$ cat config.mk
export PLATFORM = ihp-sg13g2
export DESIGN_NAME = booth_mul_seq_flat
export DESIGN_NICKNAME = d
export VERILOG_FILES = /design/src/rtl/mul_pkg.sv /design/src/rtl/booth_mul_seq_if.sv /design/src/rtl/booth_mul_seq_recoder.sv /design/src/rtl/booth_mul_seq.sv /design/src/flat_wrapper.sv
export SDC_FILE = /design/constraint.sdc
export NUM_CORES = 1
export LEC_CHECK = 0
export ABC_AREA = 1
export BUFFER_PORTS_ARGS = -buffer_cell sg13g2_buf_2
export CORE_ASPECT_RATIO = 1.75
export CORE_MARGIN = 25
export CORE_UTILIZATION = 62
export CTS_CLUSTER_SIZE = 4
export DETAILED_ROUTE_END_ITERATION = 7
export GPL_ROUTABILITY_DRIVEN = 0
export PLACE_DENSITY = 0.92
export SLEW_MARGIN = 20
export SYNTH_ARGS = -nofsm -noshare
export SYNTH_HDL_FRONTEND = slang
export SYNTH_SLANG_ARGS = --single-unit
$ cat constraint.sdc
create_clock -name clock -period 6.4 [get_ports clock]
set_input_delay 0.64 -clock clock [delete_from_list [all_inputs] [get_ports clock]]
set_output_delay 0.64 -clock clock [all_outputs]
set_load 0.005 [all_outputs]
$ cat src/rtl/mul_pkg.sv
// Shared types and helpers for the sequential radix-4 Booth multiplier.
// MUL_UNSIGNED_EN adds one extra iteration for unsigned operands.
package mul_pkg;

    typedef enum logic [1:0] {
        IDLE = 2'd0,
        RUN  = 2'd1,
        DONE = 2'd2
    } mul_state_e;

    typedef enum logic [2:0] {
        ZERO = 3'd0,
        PM   = 3'd1,
        P2M  = 3'd2,
        NM   = 3'd3,
        N2M  = 3'd4
    } booth_digit_e;

    // Unsigned operands need one more digit to absorb the multiplier's top bit.
    function automatic int iter_count(input int width, input logic unsigned_mode);
        return (width / 2) + (unsigned_mode ? 1 : 0);
    endfunction

endpackage

$ cat src/rtl/booth_mul_seq_if.sv
// Handshake and operand/result bundle between the control unit and the multiplier.
// MUL_UNSIGNED_EN adds the signed_op select.
interface booth_mul_seq_if #(parameter int WIDTH = 32);

    logic                 start;
    logic [WIDTH-1:0]     multiplicand;
    logic [WIDTH-1:0]     multiplier;
`ifdef MUL_UNSIGNED_EN
    logic                 signed_op;
`endif
    logic                 busy;
    logic                 done;
    logic [2*WIDTH-1:0]   product;

    modport master (
        output start, multiplicand, multiplier,
`ifdef MUL_UNSIGNED_EN
        output signed_op,
`endif
        input  busy, done, product
    );

    modport slave (
        input  start, multiplicand, multiplier,
`ifdef MUL_UNSIGNED_EN
        input  signed_op,
`endif
        output busy, done, product
    );

endinterface

$ cat src/rtl/booth_mul_seq_recoder.sv
// Combinational radix-4 Booth digit recoder and the matching addend/carry-in selector.
// The addend is returned pre-inverted for negative digits; the caller adds o_cin.
module booth_recoder
    import mul_pkg::*;
(
    input  logic [2:0]   i_win,
    output booth_digit_e o_digit
);

    always_comb begin
        o_digit = ZERO;
        case (i_win)
            3'b001, 3'b010: o_digit = PM;
            3'b011:         o_digit = P2M;
            3'b100:         o_digit = N2M;
            3'b101, 3'b110: o_digit = NM;
            default:        o_digit = ZERO;
        endcase
    end

endmodule

module booth_addend
    import mul_pkg::*;
#(
    parameter int AW = 34
) (
    input  logic [AW-1:0] i_m,
    input  booth_digit_e  i_digit,
    output logic [AW-1:0] o_addend,
    output logic          o_cin
);

    logic [AW-1:0] w_m2;

    assign w_m2 = {i_m[AW-2:0], 1'b0};

    always_comb begin
        o_addend = '0;
        o_cin    = 1'b0;
        case (i_digit)
            PM:  o_addend = i_m;
            P2M: o_addend = w_m2;
            NM:  begin o_addend = ~i_m;  o_cin = 1'b1; end
            N2M: begin o_addend = ~w_m2; o_cin = 1'b1; end
            default: begin o_addend = '0; o_cin = 1'b0; end
        endcase
    end

endmodule

$ cat src/rtl/booth_mul_seq.sv
// Multi-cycle radix-4 Booth multiplier: one digit per clock, product to Z as {HI,LO}.
// Define MUL_UNSIGNED_EN to add the signed_op port and unsigned mode.
module booth_mul_seq
    import mul_pkg::*;
#(
    parameter int WIDTH = 32
) (
    input  logic          clock,
    input  logic          clear,
    booth_mul_seq_if.slave bus
);

    localparam int AW    = WIDTH + 2;
    localparam int CNT_W = $clog2(WIDTH / 2 + 2);

    mul_state_e          r_state;
    mul_state_e          w_state_next;
    logic [AW-1:0]       r_m;
    logic [AW-1:0]       r_acc;
    logic [WIDTH-1:0]    r_q;
    logic                r_qprev;
    logic [CNT_W-1:0]    r_cnt;
    logic [2*WIDTH-1:0]  r_product;

    logic                w_unsigned;
    logic                w_extra;
    logic                w_last;
    logic                w_accept;
    logic [2:0]          w_win;
    booth_digit_e        w_digit;
    logic [AW-1:0]       w_addend;
    logic                w_cin;
    logic [AW-1:0]       w_sum;
    logic [AW-1:0]       w_m_ext;

`ifdef MUL_UNSIGNED_EN
    logic                r_signed;

    assign w_unsigned = ~r_signed;
    assign w_m_ext    = bus.signed_op ? {{2{bus.multiplicand[WIDTH-1]}}, bus.multiplicand}
                                      : {2'b00, bus.multiplicand};
`else
    assign w_unsigned = 1'b0;
    assign w_m_ext    = {{2{bus.multiplicand[WIDTH-1]}}, bus.multiplicand};
`endif

    // The unsigned extra digit sits above all multiplier bits, so its window
    // ignores Q (which by then holds product bits) and the result is taken unshifted.
    assign w_extra  = w_unsigned && (r_cnt == CNT_W'(WIDTH / 2));
    assign w_last   = (r_cnt == CNT_W'(iter_count(WIDTH, w_unsigned) - 1));
    assign w_win    = w_extra ? {2'b00, r_qprev} : {r_q[1:0], r_qprev};
    assign w_sum    = r_acc + w_addend + AW'(w_cin);
    assign w_accept = bus.start && ((r_state == IDLE) || (r_state == DONE));

    booth_recoder u_recoder (
        .i_win   (w_win),
        .o_digit (w_digit)
    );

    booth_addend #(.AW(AW)) u_addend (
        .i_m      (r_m),
        .i_digit  (w_digit),
        .o_addend (w_addend),
        .o_cin    (w_cin)
    );

    always_ff @(posedge clock or negedge clear) begin
        if (!clear) begin
            r_state <= IDLE;
        end else begin
            r_state <= w_state_next;
        end
    end

    always_comb begin
        w_state_next = r_state;
        case (r_state)
            IDLE:    if (bus.start) w_state_next = RUN;
            RUN:     if (w_last)    w_state_next = DONE;
            DONE:    w_state_next = bus.start ? RUN : IDLE;
            default: w_state_next = IDLE;
        endcase
    end

    always_ff @(posedge clock or negedge clear) begin
        if (!clear) begin
            r_m       <= '0;
            r_acc     <= '0;
            r_q       <= '0;
            r_qprev   <= 1'b0;
            r_cnt     <= '0;
            r_product <= '0;
`ifdef MUL_UNSIGNED_EN
            r_signed  <= 1'b0;
`endif
        end else if (w_accept) begin
            r_m     <= w_m_ext;
            r_q     <= bus.multiplier;
            r_acc   <= '0;
            r_qprev <= 1'b0;
            r_cnt   <= '0;
`ifdef MUL_UNSIGNED_EN
            r_signed <= bus.signed_op;
`endif
        end else if (r_state == RUN) begin
            r_cnt <= r_cnt + 1'b1;
            if (w_extra) begin
                r_product <= {w_sum[WIDTH-1:0], r_q};
            end else begin
                r_acc   <= {{2{w_sum[AW-1]}}, w_sum[AW-1:2]};
                r_q     <= {w_sum[1:0], r_q[WIDTH-1:2]};
                r_qprev <= r_q[1];
                // Low 2*WIDTH bits of the shifted {acc,Q}.
                if (w_last) r_product <= {w_sum, r_q[WIDTH-1:2]};
            end
        end
    end

    assign bus.busy    = (r_state == RUN);
    assign bus.done    = (r_state == DONE);
    assign bus.product = r_product;

endmodule

$ cat src/flat_wrapper.sv
// flat-port wrapper written by rule: the top's interface ports become plain ports
module booth_mul_seq_flat import mul_pkg::*;
#(
    parameter int WIDTH = 32
)
  (clock, clear, bus_start, bus_multiplicand, bus_multiplier, bus_busy, bus_done, bus_product);
  booth_mul_seq_if #(.WIDTH(WIDTH)) bus_i ();
  input  logic clock;
  input  logic clear;
  input wire logic [$bits(bus_i.start)-1:0] bus_start;
  input wire logic [$bits(bus_i.multiplicand)-1:0] bus_multiplicand;
  input wire logic [$bits(bus_i.multiplier)-1:0] bus_multiplier;
  output wire logic [$bits(bus_i.busy)-1:0] bus_busy;
  output wire logic [$bits(bus_i.done)-1:0] bus_done;
  output wire logic [$bits(bus_i.product)-1:0] bus_product;
  assign bus_i.start = bus_start;
  assign bus_i.multiplicand = bus_multiplicand;
  assign bus_i.multiplier = bus_multiplier;
  assign bus_busy = bus_i.busy;
  assign bus_done = bus_i.done;
  assign bus_product = bus_i.product;
  booth_mul_seq #(.WIDTH(WIDTH)) u_core (.clock(clock), .clear(clear), .bus(bus_i));
endmodule
==> results.ini, run 1 <==
[status]
status = complete, but fails checks
violations = max-fanout violations

[route]
ant_nets = 0
drt-total-wl_um = 34900
vias = 8236
drt-initial-drc-count = 793
drtPass1Iterations = 5
viasPerCell = 6.43
drc = 0
wl_per_cell_um = 27.3

[place]
dp_slack_ns = 3.41
dp.cells = 1223
hpwlAfterDp_um = 26700
place_area_um2 = 17300
io_buffers = 132

[global_route]
grt_pass1_wl_um = 53300
grt_usage_pct = 10.5
grt_pass1_vias = 7698
antenna_found_initial = 0
grt-ovfl-total = 0
grt_max_degree = 17

[cts]
cts.sinks = 168
clk_latency_ns = 0.37
cts_hold_buf = 0
ctsHtreeMaxLevel = 5
root_buffer = buf_8
numCtsBuffers = 49
cts_buffer_depth = 3
tritoncts = built
path_clk_slew_ns = 0.02
cts_resized = 0
cts_setup_buffers = 0

[sta]
finalClockSkew_ns = 0.0130
relSlewSlack_pct = 85.5
tns_ns = 0
rsz0062_at_grt = false
post-route-period-util_pct = 48.2
layout_min_cycle_time_ns = 3.09
drv_fanout = 1
final-hold-violation-count = 0
finalSetupViolCount = 0
slew_violations = 0
tightest_slew_ns = 0.365
setup_slack_ns = 3.31
fmax_mhz = 324

[setup_path]
crit_buf_inv = 1
crit_required_ns = 6.65
critPathMaxFanout = 8
cp-end-kind = register
critical_path.top_delay_family = simple AND/OR/NAND/NOR gates
max_stage_delay_ns = 0.22
startpoint_type = register
worstPathArrival_ns = 3.33
critPathSlowestCell = dfrbpq_1
crit_path_frequent_cell = nand2_2
crit_type = reg2reg

[logic_synthesis]
synthCells = 1048
ys_ff_latch = 168
ys_seq_area_share_pct = 52.1
mappedNetlistNets = 1115
syn_avg_cell_area_um2 = 15.1
yosys_warnings = 1
yosysUniqueCellTypes = 28
syn_area_um2 = 15800

[worst_hold_path]
hold_class = reg2reg

[run]
cap_violations = 0

[floorplan]
fp.coreArea_um2 = 24900
die-area_um2 = 44600
die_w_um = 171
fp-row-count = 55
io_pins = 133
taps = 0
initial_core_util_pct = 63.3
die_height_um = 261

[layout]
final_common_cell = o21ai_1
syn_to_final_growth_pct = 19.2
instances_no_fill = 1280
final_nets = 1341
drive_gt1_share_pct = 17.9
final_area_um2 = 18800
diodes = 0
layout_common_cells = o21ai_1, dfrbpq_1, nand2_1

==> flip-flops by register name, indices dropped and copies added (netlist names) <==
name / flops
u_core.bus.product: 64
u_core.r_acc: 32
u_core.r_qprev: 1
u_core.r_q: 32
u_core.r_cnt: 5
u_core.r_m: 32
u_core.r_state: 2
==> worst reg2reg max path: cells and delay by family, from the launching register on <==
kind	cells	stage delay, ns
xor gates and xnor gates	1	0.18
and+or+nand+nor	29	2.04
AOI/OAI and AO/OA	4	0.34
buffers and inverters	1	0.20
DFF	1	0.22
==> Yosys cell counts <==
cell type / instances / area (um2)
inv_2: 1 / 7.26
buf_8: 1 / 23.6
nand2b_2: 3 / 43.5
buf_1: 45 / 327
a21oi_1: 66 / 599
dfrbpq_1: 168 / 8230
nor3_2: 1 / 16.3
nor2_1: 103 / 748
a22oi_1: 27 / 293
or2_1: 5 / 45.4
inv_1: 121 / 659
o21ai_1: 172 / 1560
nand2_1: 154 / 1120
a221oi_1: 26 / 377
nand3b_1: 2 / 25.4
and2_1: 9 / 81.6
nor2_2: 3 / 32.7
nand2b_1: 17 / 154
buf_2: 4 / 36.3
xnor2_1: 18 / 261
inv_4: 2 / 21.8
nor3_1: 4 / 36.3
xor2_1: 2 / 29.0
nand2_2: 38 / 414
nor2b_1: 10 / 90.7
nand3_1: 25 / 227
mux2_1: 14 / 254
a21o_1: 7 / 88.9
==> per-layer routing <==
layer	wire length [um]	track usage (%)
Metal3	13300	14.0
Metal5	34	0
Metal2	18400	29.2
Metal4	3110	0.437
==> cells by family after synthesis <==
family,after synthesis,synth area share [%]
flip-flops,168,52.1
AND/OR/NAND/NOR,374,19.2
multiplexers,14,1.61
AO/OA/AOI/OAI,298,18.5
buffers and inverters,174,6.80
XOR/XNOR,20,1.84
==> path summary, 6_finish.rpt <==
check,from,endpoint,cells after the start,slack [ns]
worst min-delay path,u_core.bus.product[48],u_core.bus.product[48],2,0.28
worst max register to register,u_core.r_qprev,u_core.bus.product[63],35,3.31
max in group asynchronous,clear,u_core.r_q[7],6,4.76
min in group asynchronous,clear,u_core.r_q[17],2,0.68
worst max-delay path,u_core.r_qprev,u_core.bus.product[63],35,3.31
worst min register to register,u_core.bus.product[48],u_core.bus.product[48],2,0.28
==> per-stage QoR <==
stage	utilization (%)	hold WS, ns
after floorplan	-	0.265
after global placement	69.3	0.275
after detailed placement	69.3	0.281
after CTS	75.5	0.289
after global routing	75.5	0.295
final	75.5	0.284
==> cell type report <==
class	count	area (um2)
inverters	124	688
clock inverters	8	43.5
repair buffers	225	1870
fillers	1058	6110
clock buffers	49	1500
multi-input cells	706	6500
flip-flops and latches	168	8230
Power of run 1 is not shown: default switching activity piles up to over one toggle a cycle in this logic, so the estimate is an artifact.
==> run 2: changes to the inputs <==
ABC_AREA = 0   (was 1)
CORE_UTILIZATION = 53   (was 62)
PLACE_DENSITY = 0.83   (was 0.92)
clock period = 2.6 ns   (was 6.4 ns; I/O delays follow)
==> run 2 against run 1 <==
  * The flow still finishes with violations (max-fanout violations)
  * Critical path depth fell by 18
  * Global-route usage fell by 1.2 points
  * Register-to-register slack got worse by 3.3 ns
  * Fmax rose by 21%
  * Critical endpoint is now u_core.r_acc[24]
==> results.ini, run 2 <==
[global_route]
grt_pass1_wl_um = 57800  ; +8.3%
grt-ovfl-total = 0  ; unchanged
grt_max_degree = 17  ; unchanged
grt_usage_pct = 9.34  ; -1.2 points
antenna_found_initial = 0  ; unchanged
grt_pass1_vias = 8356  ; +8.5%

[route]
ant_nets = 0  ; unchanged
drc = 0  ; unchanged
viasPerCell = 6.52  ; +1.3%
drt-initial-drc-count = 734  ; -7.4%
wl_per_cell_um = 28.3  ; +3.7%
drt-total-wl_um = 38900  ; +11%
drtPass1Iterations = 5  ; unchanged
vias = 8966  ; +8.9%

[floorplan]
die-area_um2 = 54100  ; +21%
fp-row-count = 62  ; +13%
die_w_um = 187  ; +9.5%
die_height_um = 289  ; +11%
initial_core_util_pct = 54.4  ; -9.0 points
io_pins = 133  ; unchanged
fp.coreArea_um2 = 31900  ; +28%
taps = 0  ; unchanged

[layout]
final_common_cell = dfrbpq_1
final_nets = 1436  ; +7.1%
layout_common_cells = dfrbpq_1, buf_2, buf_1
drive_gt1_share_pct = 17.5  ; -0.44 points
largest_reg_flops = 64  ; unchanged
syn_to_final_growth_pct = 21.1
num-fill-cells = 1537  ; +45%
instances_no_fill = 1375  ; +7.4%
diodes = 0  ; unchanged

[run]
cap_violations = 0  ; unchanged

[sta]
drv_fanout = 1  ; unchanged
tightest_slew_ns = 0.407  ; +0.0424 ns
finalSetupViolCount = 0  ; unchanged
relSlewSlack_pct = 83.8  ; -1.7 points
fmax_mhz = 392  ; +21%
final-hold-violation-count = 0  ; unchanged
finalClockSkew_ns = 0.0157  ; +0.00276 ns
post-route-period-util_pct = 98.1  ; +50 points
setup_slack_ns = 0.0496  ; -3.26 ns
hold_slack_ns = 0.0481  ; -0.236 ns
layout_min_cycle_time_ns = 2.55  ; -0.537 ns
slew_violations = 0  ; unchanged

[logic_synthesis]
synthMuxAreaShare_pct = 6.79  ; +5.2 points
synth.area.top_cells = dfrbpq_1, o21ai_1, mux2_1
yosys.area_share.simple_pct = 18.7  ; -0.51 points
synth_comb_area_leader = simple AND/OR/NAND/NOR gates
syn_area_um2 = 17400  ; +9.9%
mappedNetlistNets = 1135  ; +1.8%
synth_compound_area_share_pct = 15.0  ; -3.5 points
synthXorXnorAreaFrac_pct = 7.02  ; +5.2 points
synthCells = 1068  ; +1.9%
synth.most_common_cell = dfrbpq_1
ys_seq_area_share_pct = 47.4  ; -4.7 points
netlist_top_cells_count = dfrbpq_1, nand2_1, o21ai_1, mux2_1, buf_1
synth_flop_cell = dfrbpq_1
yosysTopAreaCell = dfrbpq_1
yosys_warnings = 1  ; unchanged
syn_avg_cell_area_um2 = 16.3  ; +7.9%
ys_ff_latch = 168  ; unchanged
yosysUniqueCellTypes = 34  ; +21%
yosysTopAreaCellShare_pct = 47.4  ; -4.7 points

[setup_path]
critPathMaxFanout = 6  ; -2
startpoint_type = register
critPathSlowestCell = xor2_1
r2r_slack_ns = 0.05  ; -3.26 ns
crit_path_frequent_cell = buf_2
crit_buf_inv = 5  ; +4
max_stage_delay_ns = 0.24  ; +0.02 ns
critical_path.top_delay_family = simple AND/OR/NAND/NOR gates
crit_required_ns = 2.83  ; -3.82 ns
cp-end-kind = register
crit_type = reg2reg
worstPathArrival_ns = 2.78  ; -0.55 ns
crit_chain = buf_8 -> nand3b_1 -> buf_2 -> and2_1 -> o21ai_1 -> xor2_1 -> nand4_1 -> buf_2 -> or3_1 -> a21o_2 -> nand4_1 -> buf_2 -> a22oi_1 -> nor3_2 -> buf_2 -> xnor2_1 -> o21ai_1

[status]
status = complete, but fails checks
violations = max-fanout violations

[place]
io_buffers = 132  ; unchanged
dp.cells = 1259  ; +2.9%
dp_slack_ns = -0.0484  ; -3.46 ns
hpwlAfterDp_um = 29400  ; +10%

[cts]
tritoncts = built
numCtsBuffers = 49  ; unchanged
root_buffer = buf_8
cts_hold_buf = 0  ; unchanged
cts.sinks = 168  ; unchanged
clk_latency_ns = 0.38  ; about the same
cts_buffer_depth = 3  ; unchanged
path_clk_slew_ns = 0.03  ; about the same
ctsHtreeMaxLevel = 5  ; unchanged

[worst_hold_path]
hold_class = in2reg

run 2: cells by family (layout without fill, tap and decap cells):
group | count (synthesis) | count (layout)
AO/OA/AOI/OAI | 259 | 259
XOR/XNOR | 84 | 84
buffers and inverters | 106 | 413
flip-flops | 168 | 168
multiplexers | 65 | 65
AND/OR/NAND/NOR | 386 | 386
run 2: layer usage:
layer	vias up	track usage [%]	wire length (um)
Metal5	-	0	29
Metal2	4121	26.0	21300
Metal1	4415	-	-
Metal4	2	1.04	3680
Metal3	428	11.8	13900
run 2: final timing paths:
| kind | from | endpoint | cells past startpoint |
|---|---|---|---|
| hold / removal | bus_multiplier[13] | u_core.r_q[13] | 3 |
| max in group asynchronous | clear | u_core.r_acc[20] | 4 |
| hold reg to reg | u_core.bus.product[34] | u_core.bus.product[34] | 2 |
| min in group asynchronous | clear | u_core.r_q[29] | 1 |
| setup / recovery | u_core.r_q[1] | u_core.r_acc[24] | 17 |
| setup reg to reg | u_core.r_q[1] | u_core.r_acc[24] | 17 |
run 2: worst min-delay path: cells and delay by family:
kind,cells,cell delay [ns]
simple gates,1,0.03
compound gates,1,0.04
buf+inv,1,0.06
run 2: cell type report:
class                      count  area (um2)  share of cell area, %
clock inverter                 8        43.5                  0.207
inverter                      27         147                  0.698
clock buffer                  49        1500                   7.15
sequential                   168        8240                   39.1
multi-input combinational    794        8310                   39.5
timing repair buffer         329        2800                   13.3
run 2: per-stage QoR:
stage          util [%]  setup TNS, ns  cell area (um2)
2_1_floorplan         -              0            17400
3_3_place_gp       59.1              0            18900
3_5_place_dp       59.1         -0.184            18900
4_1_cts            64.1              0            20500
5_1_grt            65.9         -0.590            21000
6_report           65.9              0            21000
run 2: repair_timing:
item                                    in CTS  in global routing
pin swaps                                    7                 38
resized for setup                            1                 27
endpoints found under the setup margin      11                 30
setup buffers                                3                 56
Power of run 2 is left out for the same reason.
